[src/rtl/tx_ctrl_pkg.sv]
// Shared definitions for the UART response arbiter: FSM state encodings and source IDs.
package tx_ctrl_pkg;

  typedef enum logic [1:0] {
    IDLE    = 2'd0,
    LOAD    = 2'd1,
    WAIT_HI = 2'd2,
    WAIT_LO = 2'd3
  } tx_state_e;

  typedef enum logic {
    SRC_ALU = 1'b0,
    SRC_RD  = 1'b1
  } src_e;

  function automatic src_e other_src(input src_e s);
    return (s == SRC_ALU) ? SRC_RD : SRC_ALU;
  endfunction

endpackage

[src/rtl/resp_slot.sv]
// One-deep capture buffer: holds one response until granted, flags drops when full.
module resp_slot #(
  parameter int unsigned WIDTH = 8
) (
  input  logic             clk,
  input  logic             rst,
  input  logic             vld_i,
  input  logic [WIDTH-1:0] data_i,
  input  logic             clr_i,
  output logic [WIDTH-1:0] data_o,
  output logic             pend_o,
  output logic             ovf_o
);

  logic [WIDTH-1:0] data_q, data_d;
  logic             pend_q, pend_d;
  logic             ovf_q, ovf_d;
  logic             free;

  // A slot being granted this cycle counts as free, so a same-cycle strobe is kept.
  assign free = !pend_q || clr_i;

  always_comb begin
    data_d = data_q;
    pend_d = pend_q;
    ovf_d  = 1'b0;
    if (vld_i && free) begin
      data_d = data_i;
      pend_d = 1'b1;
    end else begin
      if (clr_i) pend_d = 1'b0;
      if (vld_i) ovf_d = 1'b1;
    end
  end

  always_ff @(posedge clk) begin
    if (rst) begin
      data_q <= '0;
      pend_q <= 1'b0;
      ovf_q  <= 1'b0;
    end else begin
      data_q <= data_d;
      pend_q <= pend_d;
      ovf_q  <= ovf_d;
    end
  end

  assign data_o = data_q;
  assign pend_o = pend_q;
  assign ovf_o  = ovf_q;

endmodule

[src/rtl/tx_resp_arbiter.sv]
// Round-robin arbiter serialising ALU (two-byte) and register-read (one-byte) responses to the UART TX.
module tx_resp_arbiter
  import tx_ctrl_pkg::*;
#(
  parameter int unsigned DATA_WIDTH   = 8,
  parameter int unsigned BUSY_TIMEOUT = 16,
  parameter bit          ALU_FIRST    = 1'b1
) (
  input  logic                    CLK,
  input  logic                    RST,
  input  logic                    ALU_OUT_VLD,
  input  logic [2*DATA_WIDTH-1:0] ALU_OUT,
  input  logic                    RdData_VLD,
  input  logic [DATA_WIDTH-1:0]   RdData,
  input  logic                    Busy,
  output logic [DATA_WIDTH-1:0]   TX_P_Data,
  output logic                    TX_D_VLD,
  output logic                    CLK_div_en,
  output logic                    ALU_PEND,
  output logic                    RD_PEND,
  output logic                    OVF_ALU,
  output logic                    OVF_RD,
  output logic                    TX_DONE
);

  localparam int unsigned DW    = DATA_WIDTH;
  localparam int unsigned SW    = 2 * DATA_WIDTH;
  localparam int unsigned CNT_W = $clog2(BUSY_TIMEOUT + 1);

  tx_state_e          state_q, state_d;
  src_e               prio_q, prio_d;
  logic [SW-1:0]      shift_q, shift_d;
  logic               upper_q, upper_d;
  logic [CNT_W-1:0]   cnt_q, cnt_d;
  logic [DW-1:0]      tx_data_q, tx_data_d;
  logic               tx_vld_q, tx_vld_d;
  logic               tx_done_q, tx_done_d;
  logic               grant_alu, grant_rd;
  logic [SW-1:0]      alu_data;
  logic [DW-1:0]      rd_data;

  resp_slot #(.WIDTH(SW)) u_alu_slot (
    .clk    (CLK),
    .rst    (RST),
    .vld_i  (ALU_OUT_VLD),
    .data_i (ALU_OUT),
    .clr_i  (grant_alu),
    .data_o (alu_data),
    .pend_o (ALU_PEND),
    .ovf_o  (OVF_ALU)
  );

  resp_slot #(.WIDTH(DW)) u_rd_slot (
    .clk    (CLK),
    .rst    (RST),
    .vld_i  (RdData_VLD),
    .data_i (RdData),
    .clr_i  (grant_rd),
    .data_o (rd_data),
    .pend_o (RD_PEND),
    .ovf_o  (OVF_RD)
  );

  always_comb begin
    state_d   = state_q;
    prio_d    = prio_q;
    shift_d   = shift_q;
    upper_d   = upper_q;
    cnt_d     = cnt_q;
    tx_data_d = tx_data_q;
    tx_vld_d  = 1'b0;
    tx_done_d = 1'b0;
    grant_alu = 1'b0;
    grant_rd  = 1'b0;

    unique case (state_q)
      IDLE: begin
        // Priority only matters (and only rotates) when both slots contend.
        if (ALU_PEND && (!RD_PEND || prio_q == SRC_ALU)) grant_alu = 1'b1;
        else if (RD_PEND)                                grant_rd  = 1'b1;
        if (ALU_PEND && RD_PEND) prio_d = other_src(prio_q);
        if (grant_alu) begin
          shift_d = alu_data;
          upper_d = 1'b1;
          state_d = LOAD;
        end else if (grant_rd) begin
          shift_d = {DW'(0), rd_data};
          upper_d = 1'b0;
          state_d = LOAD;
        end
      end
      LOAD: begin
        tx_data_d = shift_q[DW-1:0];
        tx_vld_d  = 1'b1;
        cnt_d     = '0;
        state_d   = WAIT_HI;
      end
      WAIT_HI: begin
        // UART never acknowledged: re-issue the same byte after the timeout.
        if (Busy) begin
          state_d = WAIT_LO;
        end else if (cnt_q == CNT_W'(BUSY_TIMEOUT - 1)) begin
          state_d = LOAD;
        end else if (cnt_q != CNT_W'(BUSY_TIMEOUT)) begin
          cnt_d = cnt_q + CNT_W'(1);
        end
      end
      WAIT_LO: begin
        if (!Busy) begin
          if (upper_q) begin
            shift_d = {DW'(0), shift_q[SW-1:DW]};
            upper_d = 1'b0;
            state_d = LOAD;
          end else begin
            tx_done_d = 1'b1;
            state_d   = IDLE;
          end
        end
      end
      default: state_d = IDLE;
    endcase
  end

  always_ff @(posedge CLK) begin
    if (RST) begin
      state_q   <= IDLE;
      prio_q    <= ALU_FIRST ? SRC_ALU : SRC_RD;
      shift_q   <= '0;
      upper_q   <= 1'b0;
      cnt_q     <= '0;
      tx_data_q <= '0;
      tx_vld_q  <= 1'b0;
      tx_done_q <= 1'b0;
    end else begin
      state_q   <= state_d;
      prio_q    <= prio_d;
      shift_q   <= shift_d;
      upper_q   <= upper_d;
      cnt_q     <= cnt_d;
      tx_data_q <= tx_data_d;
      tx_vld_q  <= tx_vld_d;
      tx_done_q <= tx_done_d;
    end
  end

  assign TX_P_Data  = tx_data_q;
  assign TX_D_VLD   = tx_vld_q;
  assign TX_DONE    = tx_done_q;
  assign CLK_div_en = RST || (state_q != IDLE) || ALU_PEND || RD_PEND;

endmodule

[config.mk]
export PLATFORM = asap7
export DESIGN_NAME = tx_resp_arbiter
export DESIGN_NICKNAME = d
export VERILOG_FILES = /design/src/rtl/tx_ctrl_pkg.sv /design/src/rtl/resp_slot.sv /design/src/rtl/tx_resp_arbiter.sv
export SDC_FILE = /design/constraint.sdc
export NUM_CORES = 1
export LEC_CHECK = 0
export BUFFER_PORTS_ARGS = -buffer_cell BUFx2_ASAP7_75t_R
export CAP_MARGIN = 20
export CORE_MARGIN = 1
export CORE_UTILIZATION = 62
export CORNER = TC
export DETAILED_ROUTE_END_ITERATION = 8
export PLACE_DENSITY = 0.91
export SLEW_MARGIN = 10
export SYNTH_ARGS = -nofsm -noshare
export SYNTH_HDL_FRONTEND = slang
export SYNTH_SLANG_ARGS = --single-unit
[constraint.sdc]
# times in ps, capacitances in fF
create_clock -name CLK -period 420 [get_ports CLK]
set_input_delay 84 -clock CLK [delete_from_list [all_inputs] [get_ports CLK]]
set_output_delay 84 -clock CLK [all_outputs]
set_load 5 [all_outputs]
Yosys cells after proc, flatten, opt, wreduce, memory -nomap -nowiden
Cells that the tools add are included.

word-level totals
  word-level logic and storage cells = 91
  bits of input ports = 29
  bits in registers = 63

operators by class
  add/subtract/negate cells = 1
  mux-type cells = 36
  reductions and logical operators = 26
  equal/unequal tests = 12
  bitwise operators = 2

operators by type and width
  kind                 count
  $mux 16              4
  $pmux 16 s2          1
  $mux 1               20
  $mux 5               3
  $mux 2               5
  $ne 2x2->1 const B   5
  $pmux 5 s2           1
  $reduce_bool 2->1    5
  $pmux 2 s4           1
  $reduce_and 4->1     2
  $logic_or 1x1->1     6
  $ne 3x3->1 const B   2
  $reduce_and 3->1     2
  $add 5x1->5 const B  1
  $eq 5x4->1 const B   1
  $ne 5x5->1 const B   1
  $eq 2x2->1 const B   2
  $logic_and 1x1->1    4
  $reduce_or 2->1      2
  $reduce_or 3->1      1
  $eq 2x1->1 const B   1
  $logic_not 1->1      2
  $logic_not 2->1      1
  $not 1->1            2
  2 further kinds      2

Longest topological paths before layout
Gate-level depths: netlist of run 1.

  depth after elaboration = 9
  depth in mapped cells = 6
  depth with buffers taken out = 4

Cells and area by module
A second synthesis of run 1 with hierarchy kept.

second synthesis, totals
  cells, all modules = 326
  area, all modules = 42.209 µm²

by module, submodules not included
  module                  area each (µm²)  seq. area each (µm²)  cells each  times used
  tx_resp_arbiter         26.288           10.206                205         1
  resp_slot (u_alu_slot)  10.264           5.249                 78          1
  resp_slot (u_rd_slot)   5.657            2.916                 43          1

Worst setup path after synthesis of run 1
Ideal clock, no wire load.

  path kind = input to output
  start = in RST
  end = out CLK_div_en
  path slack = 178.2 ps
  data required time = 336.0 ps
  stages on the path = 3
  arrival time = 157.8 ps
  cell sequence = INVx1 > BUFx2 > NAND2x1

on the way
  cells in the longest elaborated chain, start to end = 3

RTL lines
  item                            line                    text
  start, declared                 tx_resp_arbiter.sv:10   input logic RST,
  $logic_or 1x1->1 (3 in series)  tx_resp_arbiter.sv:149  assign CLK_div_en = RST || (state_q != IDLE) || ALU_PEND || RD_PEND;
  end, declared                   tx_resp_arbiter.sv:18   output logic CLK_div_en,

Every way passes these cells.

Worst setup path after layout of run 1
  start = reg u_rd_slot.pend_q (netlist: u_rd_slot.pend_o)
  end = out CLK_div_en

on the way
  cells in the longest elaborated chain, start to end = 1

RTL lines
  item                    line                    text
  start, declared         resp_slot.sv:16         logic pend_q, pend_d;
  start signal, assigned  resp_slot.sv:43         pend_q <= pend_d;
  $logic_or 1x1->1        tx_resp_arbiter.sv:149

Every way passes these cells.

==> impl_metrics.ini, run 1 <==
[run_status]
status = finished, final reports clean

[setup_path]
r2r_end = shift_q[13]$_SDFFE_PP0P_
worstSetupStartpointType = register
ff2ff_setup_slack_ps = 114
crit_path_end_kind = output port
arrival_ps = 272
worstSetupPathType = register to output port
critPathRequiredTime_ps = 336
crit_end = CLK_div_en
worstRegToRegCells = 4
timing.critical_path.from = u_rd_slot.pend_o$_SDFFE_PP0P_
rr_startpoint = u_rd_slot.pend_o$_SDFFE_PP0P_
critical_path.max_fanout = 18

[yosys]
synth_adder_area_share_pct = 0
synth_top_area_share_pct = 41.9
synth_comb_area_leader = compound AO/OA/AOI/OAI gates
yosys.area.top_type = DFFHQNx1
synth_area_um2 = 43.9
synthCells = 310
avgSynthCellArea_um2 = 0.142
synthXorXnorAreaFrac_pct = 0.365
ys_types = 29
synth-simple-area-share_pct = 18.6
synth_nets = 339
yosysWarnings = 1
ys_ff_latch = 63
synth-seq-area-share_pct = 41.9
synth.area.top_cells = DFFHQNx1, OA211x2, NAND2x1
synth_compound_area_share_pct = 31.2

[global_route]
grt_pass1_vias = 2794
grt_use_m2_pct = 18.8
m4_usage_pct = 3.33
grt_pass1_wl_um = 1210
busiest_layer = M2
m3_usage_pct = 16.2
grt_overflow = 0
grt_max_degree = 40
grt_usage_pct = 8.48

[sta]
final-setup-viol-count = 0
tns_ps = 0
rsz0062_at_grt = no
maxSlewViolCount = 0
fin_crit_sh_pct = 84.8
fin_crit_ps = 356
fin_skew_ps = 4.82
setup_slack_ps = 63.9
relSlewSlack_pct = 58.7
worstMarginPinSlew_ps = 132
fmax_mhz = 2810
finalHoldViolations = 0

[die]
start_util_pct = 64.7
die_w_um = 10.4
dieArea_um2 = 108
io_pins = 44
fp.dieH_um = 10.4
rows = 30
coreArea_um2 = 67.8

[cts]
cts_setup_buffers = 0
cts_tree = built
clock_tree.htree_level_count = 3
clock-sinks = 63
clk_path_buf_depth = 2
clkTransAtPathRegs_ps = 31
clk_latency_ps = 62
cts_buffers = 9
cts_hold_buffers = 0
clockRootBuffer = BUFx2
ctsResizeCount = 0

[layout]
drive_above_1_share_pct = 40.0
fillers = 333
syn_to_final_growth_pct = 10.4
num-nets-final = 374
final_cell_count_no_fill = 410
num_antenna_cells = 0

[drt]
vias = 2924
firstDrtPassIters = 2
route.detailed.drc = 0
routed_wirelength_um = 709
routedWlPerCell_um = 1.73
ant_nets = 0
routed_via_density = 7.13
drt-initial-drc-count = 85

[power]
power.net_switching_mw = 0.126
p_comb_share_pct = 22.4
seq_power_share_pct = 51.9
cellLeakagePower_nw = 38.1
internal_power_mw = 0.282
power_frac_clock_pct = 25.6
switching_share_pct = 30.8
ir_drop_mv = 2.42
power_mw = 0.408
p_per_area_nw_per_um2 = 8420

[placement]
io_buffers = 43
pre_cts_ws_ps = 124
dp_hpwl_um = 522
place_inst = 394
gp_congestion = 0.567

[run]
max_cap_viol_count = 0

[min_path]
holdCritPathClass = input pin to register
[Yosys cell counts, drive strengths merged]
library cell	instances
DFFHQN	63
OA211	35
INV	31
NAND2	28
BUF	24
OR3	19
AND3	14
OA21	14
AOI211	12
AOI21	10
NOR2	9
OA31	9
OR2	9
AOI221	8
AND2	6
AND4	4
AO32	3
OAI21	3
AO21	2
OR4	2
AND5	1
AO221	1
AO22	1
AOI22	1
XOR2	1
[area by class of cell]
cell class	count	area, um2	share of cell area [%]
Multi-Input combinational cell	192	22.0	45.5
Sequential cell	63	18.4	37.9
Timing Repair Buffer	48	3.57	7.38
Tap cell	60	1.75	3.61
Inverter	31	1.39	2.86
Clock buffer	14	1.20	2.47
Clock inverter	2	0.146	0.301
[power groups by stage]
stage	clock, mW	sequential [mW]	combinational, mW
detailed placement	0	0.219	0.0915
finish	0.105	0.212	0.0915
CTS	0.105	0.212	0.0918
global placement	0	0.219	0.0900
floorplan	0	0.215	0.0833
global route	0.111	0.213	0.0958
[cell families after synthesis]
kind of cell,Yosys count
compound gates,99
simple gates,92
flops,63
buf+inv,55
xor+xnor,1
[metal layers]
metal	up-vias	routed length (um)
M2	1581	278
M1	1177	-
M6	0	0
M5	0	23
M7	-	0
M3	140	337
M4	26	69
[metrics by stage]
stage	hold WS (ps)	utilization [%]	area (um2)
final	37.3	71.4	48.4
after global placement	59.3	69.5	47.1
after detailed placement	58.9	69.5	47.1
after global routing	32.0	71.4	48.4
after CTS	35.2	71.4	48.4
after floorplan	56.4	-	43.9
[cell usage in the layout, fill, tap and decap left out, types with 4 or more instances in the layout]
master and n:
INVx1 30, AOI211x1 12, DFFHQNx1 63, OR2x2 9, AOI21x1 10, BUFx3 5, OA31x2 9, NAND2x1 28
AND4x1 4, OA21x2 14, AND3x1 14, AND2x2 6, BUFx2 53, OA211x2 35, AOI221x1 8, BUFx4f 4
OR3x1 19, NOR2x1 9
[how the worst min path moves through the flow]
stage / slack [ps] / startpoint / depth (start not counted) / endpoint
final: 37 / ALU_OUT_VLD / 2 / u_alu_slot.ovf_o$_SDFF_PP0_
after global routing: 32 / ALU_OUT_VLD / 2 / u_alu_slot.ovf_o$_SDFF_PP0_
after CTS: 35 / ALU_OUT_VLD / 2 / u_alu_slot.ovf_o$_SDFF_PP0_
after detailed placement: 59 / u_rd_slot.data_o[1]$_SDFFE_PP0P_ / 1 / u_rd_slot.data_o[1]$_SDFFE_PP0P_
after global placement: 59 / u_rd_slot.data_o[6]$_SDFFE_PP0P_ / 1 / u_rd_slot.data_o[6]$_SDFFE_PP0P_
after floorplan: 56 / u_rd_slot.data_o[0]$_SDFFE_PP0P_ / 1 / u_rd_slot.data_o[0]$_SDFFE_PP0P_
[critical path, stage by stage, from the launching register on]
cell	delay, ps
DFFHQNx1	112
AND4x1	55
NAND2x1	12
BUFx2	28
[flip-flops by register name, summed over array words and instances (netlist names), 2 cells and up]
register / flops
shift_q: 16
u_alu_slot.data_o: 16
TX_P_Data: 8
u_rd_slot.data_o: 8
cnt_q: 5
state_q: 2
No activity file was read; power rests on OpenSTA's default activity.
==> inputs of run 2 (changes only) <==
- CORE_UTILIZATION: 62 -> 58
- PLACE_DENSITY: 0.91 -> 0.86
- clock period: 420 -> 330 ps (I/O delays scaled with it)
==> run 2 against run 1 <==
Net effect:
- core utilization shrank 3.1 points
- non-clock buffer count grew 4
- global-route usage is essentially flat
- routed wire length grew 4.9%
- final cell count grew 1.2%
- largest cell class unchanged
- highest routed layer unchanged
==> impl_metrics.ini, run 2 (synthesis gave the netlist of run 1 again) <==
[run_status]
status = finished, final reports clean

[layout]
regArea_um2 = 18.4
fillers = 373
syn_to_final_growth_pct = 12.7
multi_input_area_um2 = 22.0
drive_above_1_share_pct = 40.5
num-nets-final = 378
num_antenna_cells = 0
final_cell_mix = DFFHQNx1, BUFx2, OA211x2
layout_commonest_cell = DFFHQNx1

[setup_path]
rr_startpoint = state_q[0]$_SDFFE_PP0P_
crit_path_end_kind = output port
ff2ff_setup_slack_ps = 47
worstSetupPathType = register to output port
critical_path.max_fanout = 12
worstRegToRegCells = 4
r2r_end = shift_q[11]$_SDFFE_PP0P_
timing.critical_path.from = state_q[1]$_SDFFE_PP0P_
critPathRequiredTime_ps = 264
arrival_ps = 245
worstSetupStartpointType = register

[cts]
cts_tree = built
cts_buffers = 9
clk_latency_ps = 62
cts_hold_buffers = 0
clock_tree.htree_level_count = 3
clk_path_buf_depth = 2
clkTransAtPathRegs_ps = 33
clockRootBuffer = BUFx2
ctsResizeCount = 0
clock-sinks = 63
cts_setup_buffers = 0

[drt]
routed_wirelength_um = 744
firstDrtPassIters = 4
vias = 2874
drt-initial-drc-count = 72
routedWlPerCell_um = 1.79
ant_nets = 0
route.detailed.drc = 0
routed_via_density = 6.93

[sta]
final-setup-viol-count = 0
relSlewSlack_pct = 58.8
tns_ps = 0
fmax_mhz = 3220
finalHoldViolations = 0
fin_crit_ps = 311
fin_crit_sh_pct = 94.1
worstMarginPinSlew_ps = 132
fin_skew_ps = 5.83
maxSlewViolCount = 0
rsz0062_at_grt = no
setup_slack_ps = 19.4

[die]
coreArea_um2 = 72.3
rows = 31
die_w_um = 10.7
start_util_pct = 60.7
dieArea_um2 = 114
fp.dieH_um = 10.7
io_pins = 44

[placement]
pre_cts_ws_ps = 57.8
io_buffers = 43
gp_congestion = 0.533
dp_hpwl_um = 547

[power]
p_per_area_nw_per_um2 = 11500
ir_drop_mv = 3.37
cellLeakagePower_nw = 39.9

[global_route]
grt_overflow = 0
grt_pass1_wl_um = 1220
grt_max_degree = 33
grt_pass1_vias = 2667
grt_usage_pct = 8.45

[run]
max_cap_viol_count = 0

[min_path]
holdCritPathClass = input pin to register
hold_path_depth = 2
holdPathEnd = u_alu_slot.ovf_o$_SDFF_PP0_
hp-start = ALU_OUT_VLD
run 2: cell count changes in the layout (fill, tap and decap cells not counted):
cell,before,now
INVx3,3,1
BUFx24,0,1
BUFx10,0,3
BUFx6f,0,1
BUFx4f,4,1
BUFx3,5,8
run 2: final cells by class:
type | instances | share of cell area (%)
timing repair buffer | 52 | 8.05
clock buffer | 15 | 3.83
multi-input combinational | 192 | 44.5
inverter | 31 | 2.80
tap | 62 | 3.66
sequential | 63 | 37.1
run 2: worst max-delay path by stage:
stage / endpoint / slack (ps) / cells past startpoint
detailed placement: shift_q[10]$_SDFFE_PP0P_ / 58 / 4
global placement: shift_q[10]$_SDFFE_PP0P_ / 61 / 4
floorplan: u_alu_slot.data_o[10]$_SDFFE_PP0P_ / 90 / 5
finish: CLK_div_en / 19 / 3
global route: CLK_div_en / 7 / 3
CTS: CLK_div_en / 17 / 3
run 2: metal layers:
layer	wire [um]	vias up	share of wire [%]	track usage [%]
M1	-	1184	-	-
M5	25	0	3.4	3.30
M6	0	0	0	0
M4	69	26	9.3	3.17
M2	291	1526	39	18.7
M3	357	138	48	16.2
M7	0	-	0	0
run 2: per-stage QoR:
| stage | power, mW | cells | hold WS (ps) | util [%] | cell area, um2 |
|---|---|---|---|---|---|
| final | 0.570 | 415 | 20.4 | 68.4 | 49.5 |
| after CTS | 0.571 | 415 | 19.1 | 68.4 | 49.5 |
| after floorplan | 0.380 | 310 | 56.4 | - | 43.9 |
| after global routing | 0.585 | 415 | 13.8 | 68.4 | 49.5 |
| after global placement | 0.396 | 400 | 59.6 | 65.8 | 47.6 |
| after detailed placement | 0.397 | 400 | 59.5 | 65.8 | 47.6 |
run 2: worst max-delay path: stages, from the launching register on:
cell,delay (ps)
DFFHQNx1,94
AND4x1,47
NAND2x1,12
BUFx2,28
run 2: report_power, final:
| part | leakage [nW] | switching [mW] | internal (mW) |
|---|---|---|---|
| logic | 23.3 | 0.0646 | 0.0526 |
| registers | 14.1 | 0.0175 | 0.253 |
| clock network | 2.46 | 0.0790 | 0.103 |
==> inputs of run 3 (changes only) <==
- PLACE_DENSITY: 0.86 -> default
- PLACE_DENSITY_LB_ADDON: default -> 0.3
==> run 3 against run 2 <==
Net effect:
- critical path depth unchanged
- worst hold slack worse by 0.29 ps
- maximum frequency up 1.4%
- clock skew down 0.75 ps
- global-route usage about the same
- power down 4.7%
- setup slack better by 4.4 ps
- non-clock buffer count unchanged
- sequential cell count unchanged
- core utilization down 0.40 points
- final cell count up 0.24%
- first-iteration DRC count down 1.4%
- highest routed layer unchanged
==> impl_metrics.ini, run 3 (synthesis gave the netlist of run 1 again) <==
[sta]
fmax_mhz = 3270
tns_ps = 0
maxSlewViolCount = 0
fin_skew_ps = 5.08
finalHoldViolations = 0
relSlewSlack_pct = 59.7
final-setup-viol-count = 0
rsz0062_at_grt = no
setup_slack_ps = 23.7
fin_crit_ps = 306
timing.hold.ws_ps = 20.1
fin_crit_sh_pct = 92.8
worstMarginPinSlew_ps = 129

[die]
dieArea_um2 = 114
io_pins = 44
die_w_um = 10.7
coreArea_um2 = 72.3
fp.dieH_um = 10.7
rows = 31
start_util_pct = 60.7

[power]
switching_share_pct = 29.5
cellLeakagePower_nw = 39.3
power_frac_clock_pct = 28.6
seq_power_share_pct = 49.7
p_per_area_nw_per_um2 = 11100
p_comb_share_pct = 21.7
ir_drop_mv = 3.04
internal_power_mw = 0.383
power.net_switching_mw = 0.160

[setup_path]
r2r_end = shift_q[13]$_SDFFE_PP0P_
worstRegToRegCells = 5
ff2ff_setup_slack_ps = 46
worstSetupStartpointType = register
arrival_ps = 240
critical_path.max_fanout = 9
crit_cells = 3
critPathSlowestCell = DFFHQNx1
worstSetupPathType = register to output port
critPathRequiredTime_ps = 264
worstPathBufferInverterCount = 1
crit_family = flip-flops
worstPathCellList = AND4x1, NAND2x1, BUFx2
crit_end = CLK_div_en
timing.critical_path.from = u_rd_slot.pend_o$_SDFFE_PP0P_
crit_path_end_kind = output port
max_stage_delay_ps = 88
rr_startpoint = state_q[1]$_SDFFE_PP0P_

[layout]
num-nets-final = 378
syn_to_final_growth_pct = 12.0
final_cell_mix = DFFHQNx1, BUFx2, OA211x2
fin_area_um2 = 49.2
drive_above_1_share_pct = 40.7
multi_input_area_um2 = 22.0
layout_commonest_cell = DFFHQNx1
final_cell_count_no_fill = 416
regArea_um2 = 18.4
num_antenna_cells = 0
fillers = 379

[run_status]
status = finished, final reports clean

[placement]
dp_hpwl_um = 519
io_buffers = 43
place_inst = 400
gp_congestion = 0.595
placed_area_um2 = 47.6
pre_cts_ws_ps = 56.0

[cts]
clk_path_buf_depth = 2
clkTransAtPathRegs_ps = 29
clock-sinks = 63
cts_buffers = 9
cts_tree = built
cts_setup_buffers = 0
ctsResizeCount = 0
clock_tree.htree_level_count = 3
clockRootBuffer = BUFx2
cts_hold_buffers = 0
clk_latency_ps = 62

[drt]
firstDrtPassIters = 4
routedWlPerCell_um = 1.76
routed_via_density = 6.99
routed_wirelength_um = 731
vias = 2907
route.detailed.drc = 0
ant_nets = 0
drt-initial-drc-count = 71

[global_route]
grt_usage_pct = 8.41
grt_max_degree = 33
grt_pass1_wl_um = 1210
grt_pass1_vias = 2657
grt_overflow = 0

[min_path]
holdCritPathClass = input pin to register

[run]
max_cap_viol_count = 0
==> run 3: cell count changes in the layout (fill, tap and decap cells not counted), sizes merged <==
cell,change
INV,+1
==> run 3: worst register-to-register path, stage by stage, from the launching register on <==
cell      delay, ps
DFFHQNx1         85
BUFx6f           38
NOR2x1           26
AOI22x1          56
OR3x1            49
AOI21x1          13
==> run 3: worst min path at each step <==
stage	endpoint	slack (ps)	start	cells past startpoint
floorplan	u_rd_slot.data_o[0]$_SDFFE_PP0P_	56	u_rd_slot.data_o[0]$_SDFFE_PP0P_	1
global placement	u_rd_slot.data_o[1]$_SDFFE_PP0P_	59	u_rd_slot.data_o[1]$_SDFFE_PP0P_	1
detailed placement	u_rd_slot.data_o[3]$_SDFFE_PP0P_	59	u_rd_slot.data_o[3]$_SDFFE_PP0P_	1
CTS	u_alu_slot.ovf_o$_SDFF_PP0_	19	ALU_OUT_VLD	2
global route	u_alu_slot.ovf_o$_SDFF_PP0_	14	ALU_OUT_VLD	2
finish	u_alu_slot.ovf_o$_SDFF_PP0_	20	ALU_OUT_VLD	2
==> run 3: metrics by stage <==
step                      total power [mW]  util [%]
after floorplan                      0.380         -
after global placement               0.397      65.8
after detailed placement             0.397      65.8
after CTS                            0.545      68.0
after global routing                 0.561      68.0
final                                0.543      68.0
==> run 3: metal layers <==
| metal | wire length, um | part of all wire [%] | track usage [%] |
|---|---|---|---|
| M7 | 0 | 0 | 0 |
| M6 | 0 | 0 | 0 |
| M2 | 295 | 40 | 19.6 |
| M5 | 29 | 4.0 | 3.60 |
| M4 | 74 | 10 | 3.53 |
| M3 | 333 | 46 | 14.8 |
==> run 3: final cells by class <==
class / instances / share of cell area, %
Inverter: 31 / 2.82
Sequential cell: 63 / 37.4
Multi-Input combinational cell: 192 / 44.8
Clock inverter: 1 / 0.148
Timing Repair Buffer: 52 / 8.10
Tap cell: 62 / 3.68
Clock buffer: 15 / 3.11
==> run 3: power groups by stage <==
stage                     clock [mW]  combinational (mW)  sequential (mW)
after floorplan                    0               0.106            0.274
after global placement             0               0.117            0.279
after detailed placement           0               0.118            0.279
after CTS                      0.157               0.118            0.270
after global routing           0.166               0.124            0.271
final                          0.156               0.118            0.270
